<file path="config.mk">
export PLATFORM = asap7
export DESIGN_NAME = mul_accum
export DESIGN_NICKNAME = d
export VERILOG_FILES = /design/src/rtl/mul_accum.sv
export SDC_FILE = /design/constraint.sdc
export NUM_CORES = 1
export LEC_CHECK = 0
export ABC_AREA = 0
export BUFFER_PORTS_ARGS = -buffer_cell BUFx2_ASAP7_75t_R
export CAP_MARGIN = 10
export CORE_MARGIN = 1.2
export CORE_UTILIZATION = 57
export CORNER = BC
export CTS_CLUSTER_DIAMETER = 30
export DETAILED_ROUTE_END_ITERATION = 16
export GPL_TIMING_DRIVEN = 0
export PLACE_DENSITY = 0.82
export SLEW_MARGIN = 20
export SYNTH_ARGS = -nofsm -noshare
export SYNTH_HDL_FRONTEND = slang
export SYNTH_SLANG_ARGS = --single-unit
</file>
<file path="constraint.sdc">
# times in ps, capacitances in fF
create_clock -name clk -period 335 [get_ports clk]
set_clock_uncertainty 20 [all_clocks]
set_input_delay 67 -clock clk [delete_from_list [all_inputs] [get_ports clk]]
set_output_delay 67 -clock clk [all_outputs]
set_load 1 [all_outputs]
</file>
<file path="src/rtl/mul_accum.sv">
`timescale 1ns/1ps
`default_nettype none
// ============================================================================
// Module   : mul_accum
// Summary  : Signed multiply-accumulate stage that sums COUNT sign-extended
//            products and holds each result behind a valid/ready handshake.
//            The ACC_SAT_EN macro selects saturating arithmetic (default wrap).
// Revision : 1.0  initial release
// ============================================================================
module mul_accum #(
    parameter int WIDTH     = 6,
    parameter int COUNT     = 4,
    parameter int ACC_WIDTH = 16
) (
    input  logic                   clk,
    input  logic                   rst,
    input  logic                   clear,
    input  logic [2*WIDTH-1:0]     prod_in,
    input  logic                   prod_valid,
    output logic                   prod_ready,
    output logic [ACC_WIDTH-1:0]   acc_out,
    output logic                   acc_valid,
    input  logic                   acc_ready,
    output logic [7:0]             acc_cnt,
    output logic                   acc_ovf
);

    localparam int                   C_PROD_W = 2 * WIDTH;
    localparam logic [7:0]           C_COUNT  = 8'(COUNT);
    localparam logic [ACC_WIDTH-1:0] C_MAX    = {1'b0, {(ACC_WIDTH-1){1'b1}}};
    localparam logic [ACC_WIDTH-1:0] C_MIN    = {1'b1, {(ACC_WIDTH-1){1'b0}}};

    typedef enum logic [1:0] {
        S_IDLE = 2'd0,
        S_ACC  = 2'd1,
        S_HOLD = 2'd2
    } state_t;

    state_t                 r_state;
    logic [ACC_WIDTH:0]     w_ext;
    logic [ACC_WIDTH:0]     w_wide;
    logic                   w_ovf;
    logic [ACC_WIDTH-1:0]   w_next_sum;
    logic                   w_accept;
    logic [7:0]             w_cnt_inc;

    // One guard bit above the accumulator exposes signed overflow.
    assign w_ext     = {{(ACC_WIDTH+1-C_PROD_W){prod_in[C_PROD_W-1]}}, prod_in};
    assign w_wide    = {acc_out[ACC_WIDTH-1], acc_out} + w_ext;
    assign w_ovf     = w_wide[ACC_WIDTH] ^ w_wide[ACC_WIDTH-1];
    assign w_accept  = prod_valid & prod_ready;
    assign w_cnt_inc = acc_cnt + 8'd1;

`ifdef ACC_SAT_EN
    // The guard bit carries the true sign, so it picks the clamp direction.
    assign w_next_sum = w_ovf ? (w_wide[ACC_WIDTH] ? C_MIN : C_MAX)
                              : w_wide[ACC_WIDTH-1:0];
`else
    assign w_next_sum = w_wide[ACC_WIDTH-1:0];
`endif

    always_ff @(posedge clk) begin
        if (rst || clear) begin
            r_state    <= S_IDLE;
            acc_out    <= '0;
            acc_cnt    <= '0;
            acc_ovf    <= 1'b0;
            acc_valid  <= 1'b0;
            prod_ready <= 1'b1;
        end else begin
            case (r_state)
                S_IDLE, S_ACC: begin
                    if (w_accept) begin
                        acc_out <= w_next_sum;
                        acc_cnt <= w_cnt_inc;
                        if (w_ovf) begin
                            acc_ovf <= 1'b1;
                        end
                        if (w_cnt_inc == C_COUNT) begin
                            r_state    <= S_HOLD;
                            acc_valid  <= 1'b1;
                            prod_ready <= 1'b0;
                        end else begin
                            r_state <= S_ACC;
                        end
                    end
                end
                S_HOLD: begin
                    if (acc_ready) begin
                        r_state    <= S_IDLE;
                        acc_out    <= '0;
                        acc_cnt    <= '0;
                        acc_ovf    <= 1'b0;
                        acc_valid  <= 1'b0;
                        prod_ready <= 1'b1;
                    end
                end
                default: begin
                    r_state    <= S_IDLE;
                    acc_out    <= '0;
                    acc_cnt    <= '0;
                    acc_ovf    <= 1'b0;
                    acc_valid  <= 1'b0;
                    prod_ready <= 1'b1;
                end
            endcase
        end
    end

endmodule
`default_nettype wire

</file>
== Word-level counts from Yosys, hierarchy flattened ==
Cells that the tools add are included.

* Bits in registers: 29
* Input bits: 17
* Output and inout port bits: 27
* Logic and storage cells: 44

* $add $sub $neg: 2
* Equal/unequal tests: 7
* Multiplexer cells: 21
* Bitwise gates (word level): 2
* Reductions and logical operators: 6

{| class="wikitable"
|+ Operators with widths
! kind !! number
|-
| $mux W16 || 2
|-
| $pmux W16 S2 || 1
|-
| $add A16 B12 Y17 || 1
|-
| $mux W8 || 2
|-
| $pmux W8 S2 || 1
|-
| $add A8 B1 Y8 const B || 1
|-
| $eq A8 B3 Y1 const B || 1
|-
| $mux W1 || 8
|-
| $ne A2 B2 Y1 const B || 4
|-
| $mux W2 || 3
|-
| $pmux W1 S2 || 3
|-
| $reduce_and A3 Y1 || 2
|-
| $pmux W2 S2 || 1
|-
| $eq A2 B1 Y1 const B || 1
|-
| $eq A2 B2 Y1 const B || 1
|-
| $logic_not A2 Y1 || 1
|-
| $reduce_and A2 Y1 || 1
|-
| $reduce_or A2 Y1 || 1
|-
| $and A1 B1 Y1 || 1
|-
| $logic_or A1 B1 Y1 || 1
|-
| $xor A1 B1 Y1 || 1
|}

== Depth between registers and ports, before layout ==
Gate-level depths: netlist (run 1).

* Depth after elaboration: 5
* Gate-level depth with buffers: 11
* Gate-level depth less buffers: 11

== Least setup slack after synthesis (run 1) ==
OpenSTA, ideal clock, no wires.

* Path type: input -> register
* Start: input prod_in[0]
* End: register acc_out[10]
* Library setup time: 15.1 ps
* Arrival: 257.3 ps
* Required time: 299.9 ps
* Slack: 42.5 ps
* Cell stages on the path: 10
* Buffers on the path: 0
* Path through: AND2x2 FAx1 INVx1 MAJx2 MAJx2 AO22x1 AO21x1 XNOR2x2 AND3x1 OA31x2

* Cells in the longest elaborated chain, start to end: 3

{| class="wikitable"
|+ RTL lines
! element !! RTL line !! source
|-
| from (decl) || 18 || <nowiki>input logic [2*WIDTH-1:0] prod_in,</nowiki>
|-
| $add A16 B12 Y17 || 49 || <nowiki>assign w_wide = {acc_out[ACC_WIDTH-1], acc_out} + w_ext;</nowiki>
|-
| $mux W16 || 73 || <nowiki>if (w_accept) begin</nowiki>
|-
| $pmux W16 S2 || 71 || <nowiki>case (r_state)</nowiki>
|-
| to (signal assigned) || 74 || <nowiki>acc_out <= w_next_sum;</nowiki>
|-
| to (decl) || 21 || <nowiki>output logic [ACC_WIDTH-1:0] acc_out,</nowiki>
|}

Every way passes these cells. The select of a mux whose other input is x is not followed.
A chain may end at the register's enable or synchronous reset.

== Worst setup path after layout (run 1) ==
* Start: register acc_out[0]
* End: register acc_out[10]

* Cells in the longest elaborated chain, start to end: 3

{| class="wikitable"
|+ RTL lines
! element !! RTL line
|-
| $add A16 B12 Y17 || 49
|-
| $mux W16 || 73
|-
| $pmux W16 S2 || 71
|}

Every way passes these cells. The select of a mux whose other input is x is not followed.

==> results of run 1 <==
[synthesized netlist by cell type (5+ instances only)]
| cell | n | area (µm²) |
|---|---|---|
| AND4x1 | 9 | 0.919 |
| BUFx2 | 15 | 1.09 |
| XNOR2x2 | 14 | 2.25 |
| AO21x1 | 15 | 1.31 |
| OA211x2 | 8 | 0.933 |
| OR3x1 | 10 | 0.875 |
| AOI21x1 | 9 | 1.05 |
| DFFHQNx1 | 29 | 8.46 |
| OA21x2 | 14 | 1.43 |
| NOR2x1 | 7 | 0.612 |
| INVx1 | 45 | 1.97 |
| AND3x1 | 23 | 2.01 |
| AO32x1 | 8 | 0.933 |
| NAND2x1 | 12 | 1.05 |
| OAI21x1 | 6 | 0.700 |
| AND2x2 | 19 | 1.66 |
| AO22x1 | 8 | 1.05 |
| AND5x1 | 9 | 1.05 |
| OR4x1 | 13 | 1.33 |
| XOR2x2 | 5 | 0.802 |
[worst paths after layout]
path,end
worst max-delay path,acc_out[10]$_SDFFE_PP0P_
worst min-delay path,acc_valid$_SDFFE_PP0P_
worst max register to register,acc_out[10]$_SDFFE_PP0P_
worst min register to register,acc_valid$_SDFFE_PP0P_
[routing by layer]
metal  part of all wire, %  routed length (µm)  vias to the layer above
M1                       -                   -                     1162
M2                      37                 278                     1566
M3                      49                 375                      215
M4                      11                  83                       34
M5                     3.2                  24                        0
M6                       0                   0                        0
M7                       0                   0                        -
[registers in the layout, summed over array words and instances, names as in the netlist]
name        count
acc_cnt         8
acc_out        16
acc_ovf         1
acc_valid       1
prod_ready      1
r_state         2
[power by group through the flow]
stage	Combinational, W	Clock, W	Sequential (W)
finish	0.0000922	0.000152	0.000139
global route	0.0000960	0.000156	0.000139
CTS	0.0000917	0.000153	0.000139
detailed placement	0.0000915	0	0.000144
global placement	0.0000905	0	0.000144
floorplan	0.0000728	0	0.000144
[worst max-delay path, stage by stage (launching register included)]
cell	delay, ps
DFFHQNx1	44
INVx2	10
AND2x2	18
FAx1	21
INVx1	11
MAJx2	21
MAJx2	22
AO22x1	23
AO21x1	26
XNOR2x2	24
AND3x1	19
OA31x2	21
[area by class of cell]
class | count | area share, %
Buffer | 15 | 2.72
Timing Repair Buffer | 43 | 7.80
Clock buffer | 8 | 3.16
Sequential cell | 29 | 21.0
Multi-Input combinational cell | 206 | 55.8
Inverter | 48 | 5.41
Tap cell | 56 | 4.06
[stage by stage]
stage,util (%),hold slack (ps),setup slack [ps],power (W)
after global routing,69.3,26.6,39.3,0.000391
after CTS,69.3,24.5,48.0,0.000383
final,69.3,24.6,47.5,0.000384
after global placement,67.1,23.4,13.4,0.000235
after floorplan,-,24.9,42.5,0.000216
after detailed placement,67.1,23.5,12.1,0.000236
[kinds of logic after synthesis]
logic type                 Yosys count  synth area share (%)
adders and majority gates            3                  1.37
AOI/OAI and AO/OA                   78                  26.4
DFF                                 29                  24.8
buffers and inverters               63                  9.56
and+or+nand+nor                    106                  28.9
xor gates and xnor gates            19                  8.92
==> impl_results.rst, run 1 <==
.. list-table::
   :header-rows: 1

   * - Metric
     - Value
   * - Worst reg2reg path startpoint
     - acc_out[0]$_SDFFE_PP0P_
   * - Actual slew at the worst max-slew pin
     - ~70 ps
   * - Ant diodes
     - 0
   * - Largest net degree at the start of global routing
     - 11
   * - P_sw
     - about 0.00010 W
   * - Cell count after synthesis
     - about 300
   * - Relative contribution of sequential cells to total power
     - roughly 36%
   * - Cell area after synthesis
     - 34.1 µm²
   * - Die height
     - about 10 µm
   * - Weighted congestion at the end of routability-driven global placement
     - between 0.5 and 0.6
   * - Fillers
     - approximately 340
   * - Initial Util
     - between 50% and 60%
   * - Post-CTS Setup Inserts
     - 0
   * - Post-Layout Inst Area
     - 40.2 µm²
   * - Critical path startpoint
     - acc_out[0]$_SDFFE_PP0P_
   * - Share of total power in the clock network
     - 39.7%
   * - Type of the most critical hold path
     - reg2reg
   * - Post-route antenna net violation count
     - 0
   * - Top Usage Layer GRT
     - M2
   * - TritonCTS clock tree
     - done
   * - Power per cell area
     - approximately 9500 mW/mm²
   * - Final worst-path cycle share
     - 85.8%
   * - Worst Path Arrival
     - around 300 ps
   * - Commonest non-fill, non-tap cell in the layout
     - BUFx2
   * - Synth Net Count
     - roughly 320
   * - Average via count per standard cell
     - around 7.4
   * - Sequential standard cell area
     - between 8 and 9 µm²
   * - Tot GR Track Use
     - 9.27%
   * - Pint
     - 0.000281 W
   * - Number of cells on the worst hold path
     - 2
   * - Setup CP Type
     - reg2reg
   * - Yosys cell types
     - 34
   * - Number of max-capacitance violations reported
     - 0
   * - Congestion Overflow GR
     - 0
   * - Die outline area
     - 103 µm²
   * - M3 Track Usage GR
     - a little under a fifth
   * - Normalized max-slew margin
     - roughly four fifths
   * - Result of the run
     - finished, final reports clean
   * - Number of clock buffers inserted by TritonCTS
     - 5
   * - Fraction of layout cells with a size suffix above 1
     - 40.1%
   * - # placed instances
     - 397
   * - Number of synthesized register bits
     - 29
   * - Share of flip-flops with an asynchronous set or reset
     - 0%
   * - Longest Clk Path Bufs
     - 2
   * - Worst ir drop on vdd
     - approximately 3000 µV
   * - Share of power burned in combinational logic
     - a little under a quarter
   * - Number of max-slew violations in the final report
     - 0
   * - Core area
     - about 58 µm²
   * - Count of buffers from port buffering
     - 43
   * - Sw Share
     - between 20% and 30%
   * - Peak clock frequency supported by timing
     - ~3500 MHz
   * - Final setup violation count
     - 0
   * - Part of the Yosys area used for sequential elements
     - 24.8%
   * - 1st-pass router iterations
     - 4
   * - M2 Use GR
     - 20.4%
   * - Largest driver fanout on the critical path
     - 4
   * - Via count
     - 2977
   * - Yosys warns
     - 1
   * - Post-route minimum period
     - about 290 ps
   * - Number of core rows
     - 28
   * - Static Leakage
     - around 27 nW
   * - Area delta synth->final
     - 17.7%
   * - Critical path capture point type
     - flip-flop
   * - CTS clk-pin slew, worst paths
     - between 20 and 25 ps
   * - Wire length of the first global-routing pass
     - 1240 µm
   * - Detailed placement HPWL
     - 580 µm
   * - Number of buffers inserted by hold repair at cts
     - 0
   * - Total Neg Setup Slack
     - 0 ps
   * - Number of design rule violations left after detail routing
     - 0
   * - Wire length reported by the detailed router
     - between 700 and 800 µm
   * - FF-to-FF setup slack
     - ~48 ps
   * - Primary FF master, synth
     - DFFHQNx1
   * - Clock latency at the later pin of the worst-skew pair
     - between 30 and 40 ps
   * - Multi-input combinational cell area
     - 22.4 µm²
   * - CTS H-tree depth
     - 2
   * - Die outline width
     - roughly 10 µm
   * - Sinks on Clock Net
     - 29
   * - Placed cell areas
     - 38.9 µm²
   * - Count of endpoints failing hold in the final timing report
     - 0
   * - PostCTS Resize Cnt
     - 0
   * - Depth of the most critical reg-to-reg path
     - 11
   * - Crit start category
     - flip-flop
   * - Drt initial violations
     - 68
   * - Mean routed wirelength per cell
     - 1.88 µm
   * - Net total in the final layout
     - around 370
   * - Commonest cells after routing, fill and taps aside
     - BUFx2 (63), INVx1 (45), DFFHQNx1 (29), AND3x1 (23), AND2x2 (19)
   * - Unrepaired setup endpoints after global routing
     - no
   * - M4 Resource Use GR
     - roughly 3.1%
   * - Top-level I/O count
     - 44
   * - Mean instance size in the synthesized netlist
     - roughly 0.11 µm²
   * - Number of global-route vias before repair
     - around 2800
   * - Root buffer selected by CTS
     - BUFx2
   * - Finished Layout Cells
     - 405
   * - Hold Crit Start
     - acc_valid$_SDFFE_PP0P_
   * - Data required, critical path
     - between 300 and 400 ps
(Power assumes the default switching activity.)
==> run 2, diff against run 1 <==
CELL_PAD_IN_SITES_DETAIL_PLACEMENT = 2   (was default)
CELL_PAD_IN_SITES_GLOBAL_PLACEMENT = 2   (was default)
CORE_UTILIZATION = 36   (was 57)
PLACE_DENSITY = default   (was 0.82)
PLACE_DENSITY_LB_ADDON = 0.1   (was default)
==> run 2 against run 1 <==
  * Critical path depth stayed put
  * Maximum frequency is 1.4% lower
  * Global-route usage down 1.8 points
  * Critical endpoint is now acc_out[14]$_SDFFE_PP0P_
  * Sequential share of layout area fell by 0.21 points
  * Via count is 1.3% lower
  * Clock power hardly changed
  * Routed wire length up 19%
  * Largest cell class unchanged
==> impl_results.rst, run 2 (synthesis results as in run 1) <==
.. list-table::
   :header-rows: 1

   * - Metric
     - Value
   * - 1st-pass router iterations
     - 2 (-2)
   * - Drt initial violations
     - 55 (-19%)
   * - Longest Clk Path Bufs
     - 2 (unchanged)
   * - Depth of the most critical reg-to-reg path
     - 11 (unchanged)
   * - Result of the run
     - finished, final reports clean
   * - PostCTS Resize Cnt
     - 0 (unchanged)
   * - Number of global-route vias before repair
     - 2888 (+4.4%)
   * - Tot GR Track Use
     - 7.49% (-1.8 points)
   * - Unrepaired setup endpoints after global routing
     - no
   * - Number of buffer and inverter stages on the critical path
     - 2 (unchanged)
   * - Fraction of layout cells with a size suffix above 1
     - 40.1% (unchanged)
   * - Crit start category
     - flip-flop
   * - Number of core rows
     - 35 (+25%)
   * - Number of design rule violations left after detail routing
     - 0 (unchanged)
   * - Worst reg2reg path startpoint
     - acc_out[0]$_SDFFE_PP0P_
   * - Slowest stage cell, crit path
     - DFFHQNx1
   * - Area delta synth->final
     - 18.9%
   * - Top Usage Layer GRT
     - M2
   * - TritonCTS clock tree
     - done
   * - Post-CTS Setup Inserts
     - 0 (unchanged)
   * - Number of max-capacitance violations reported
     - 0 (unchanged)
   * - Number of cells on the worst hold path
     - 2 (unchanged)
   * - Detailed placement HPWL
     - 698 µm (+21%)
   * - Post-route minimum period
     - 291 ps (+3.94 ps)
   * - Wire length reported by the detailed router
     - 903 µm (+19%)
   * - Peak clock frequency supported by timing
     - 3430 MHz (-1.4%)
   * - Cell Chain, Critical Path
     - INVx2, AND2x2, FAx1, INVx1, MAJx2, MAJx2, AO22x1, AO21x1, AO21x1, AND5x1, OR4x1
   * - Largest net degree at the start of global routing
     - 11 (unchanged)
   * - Die outline width
     - 12.1 µm (+20%)
   * - Cell family with the largest share of critical-path delay
     - compound AO/OA/AOI/OAI gates
   * - Number of max-slew violations in the final report
     - 0 (unchanged)
   * - Wire length of the first global-routing pass
     - 1440 µm (+16%)
   * - Largest registers
     - acc_out (16), acc_cnt (8), r_state (2)
   * - Number of clock buffers inserted by TritonCTS
     - 5 (unchanged)
   * - CTS clk-pin slew, worst paths
     - 25 ps (about the same)
   * - Largest register FFs
     - 16 (unchanged)
   * - Clock latency at the later pin of the worst-skew pair
     - 39 ps (about the same)
   * - Weighted congestion at the end of routability-driven global placement
     - 0.537 (-6.0%)
   * - Commonest cells after routing, fill and taps aside
     - BUFx2 (63), INVx1 (45), DFFHQNx1 (29), AND3x1 (23), AND2x2 (19)
   * - Final setup violation count
     - 0 (unchanged)
   * - Average via count per standard cell
     - 7.01 (-4.6%)
   * - Die height
     - 12.1 µm (+20%)
   * - Static Leakage
     - 27.1 nW (unchanged)
   * - Sinks on Clock Net
     - 29 (unchanged)
   * - Largest driver fanout on the critical path
     - 4 (unchanged)
   * - Actual slew at the worst max-slew pin
     - 74.1 ps (+4.34 ps)
   * - Die outline area
     - 147 µm² (+43%)
   * - Top-level I/O count
     - 44 (unchanged)
   * - Data required, critical path
     - 354 ps (+8 ps)
   * - Number of buffers inserted by hold repair at cts
     - 0 (unchanged)
   * - Via count
     - 2939 (-1.3%)
   * - Total power
     - 0.000386 W (+0.63%)
   * - Count of buffers from port buffering
     - 43 (unchanged)
   * - Post-route antenna net violation count
     - 0 (unchanged)
   * - Net total in the final layout
     - 366 (unchanged)
   * - CTS H-tree depth
     - 2 (unchanged)
   * - FF-to-FF setup slack
     - 44 ps (-4 ps)
   * - Commonest non-fill, non-tap cell in the layout
     - BUFx2
   * - Ant diodes
     - 0 (unchanged)
   * - Critical path capture point type
     - flip-flop
   * - Slowest Stage Delay on Critical Path
     - 45 ps (about the same)
   * - Root buffer selected by CTS
     - BUFx2
   * - Count of endpoints failing hold in the final timing report
     - 0 (unchanged)
   * - Worst Hold Path EP
     - acc_ovf$_SDFFE_PP0P_
   * - Reg2Reg Capture Point
     - acc_out[14]$_SDFFE_PP0P_
   * - Setup CP Type
     - reg2reg
   * - Core area
     - 91.3 µm² (+58%)
   * - Power per cell area
     - 9510 mW/mm² (-0.38%)
   * - M2 Use GR
     - 16.5% (-3.9 points)
   * - Fillers
     - 655 (+94%)
   * - Largest register by flop count
     - acc_out
   * - Total Neg Setup Slack
     - 0 ps (unchanged)
   * - Initial Util
     - 37.4% (-22 points)
   * - Final worst-path cycle share
     - 87.0% (+1.2 points)
   * - Normalized max-slew margin
     - 76.9% (-1.4 points)
   * - M4 Resource Use GR
     - 2.06% (-1.0 points)
   * - Mean routed wirelength per cell
     - 2.16 µm (+15%)
   * - Worst ir drop on vdd
     - 2930 µV (-2.0%)
   * - Worst Path Arrival
     - 310 ps (+12 ps)
   * - Hold Crit Start
     - acc_ovf$_SDFFE_PP0P_
   * - Type of the most critical hold path
     - reg2reg
   * - Congestion Overflow GR
     - 0 (unchanged)
   * - M3 Track Usage GR
     - 15.7% (-3.2 points)
-- run 2: cell counts in the layout (fill, tap and decap cells not counted) --
No cell type changed its count.
-- run 2: cell type report --
type	count	area, µm²	area share (%)
tap	70	2.04	5.03
sequential	29	8.46	20.8
clock buffer	8	1.27	3.13
buffer	15	1.09	2.69
inverter	48	2.17	5.35
timing repair buffer	43	3.13	7.72
multi-input combinational	206	22.4	55.2
-- run 2: how the worst max path moves through the flow --
stage,cells after the start,start,to
5_1_grt,11,acc_out[0]$_SDFFE_PP0P_,acc_out[14]$_SDFFE_PP0P_
6_report,11,acc_out[0]$_SDFFE_PP0P_,acc_out[14]$_SDFFE_PP0P_
2_1_floorplan,10,prod_in[0],acc_out[10]$_SDFFE_PP0P_
3_5_place_dp,11,prod_in[0],acc_out[14]$_SDFFE_PP0P_
4_1_cts,11,acc_out[0]$_SDFFE_PP0P_,acc_out[14]$_SDFFE_PP0P_
3_3_place_gp,11,prod_in[0],acc_out[14]$_SDFFE_PP0P_
-- run 2: where the power goes --
part | switching (W) | internal [W] | total, W
clock network | 0.0000544 | 0.0000998 | 0.000154
registers | 0.00000438 | 0.000135 | 0.000139
logic | 0.0000465 | 0.0000462 | 0.0000928
-- run 2: metal layers --
metal | wire (µm) | vias up
M3 | 456 | 91
M5 | 30 | 0
M2 | 374 | 1653
M1 | - | 1162
M6 | 0 | 0
M7 | 0 | -
M4 | 43 | 33
-- run 2: worst reg2reg max path, stage by stage (launching register included) --
cell and delay (ps):
DFFHQNx1 45, INVx2 10, AND2x2 18, FAx1 22, INVx1 11, MAJx2 21, MAJx2 22, AO22x1 23
AO21x1 25, AO21x1 27, AND5x1 24, OR4x1 24
-- run 2: through the flow --
step           utilization (%)  hold WS, ps  cell area (µm²)  setup slack (ps)  cells
5_1_grt                   44.4         26.2             40.6              31.8    419
2_1_floorplan                -         24.9             34.1              42.5    298
4_1_cts                   44.4         24.8             40.6              42.6    419
3_5_place_dp              43.0         23.7             39.3              8.60    411
6_report                  44.4         24.4             40.6              43.6    419
3_3_place_gp              43.0         23.2             39.3              8.83    411
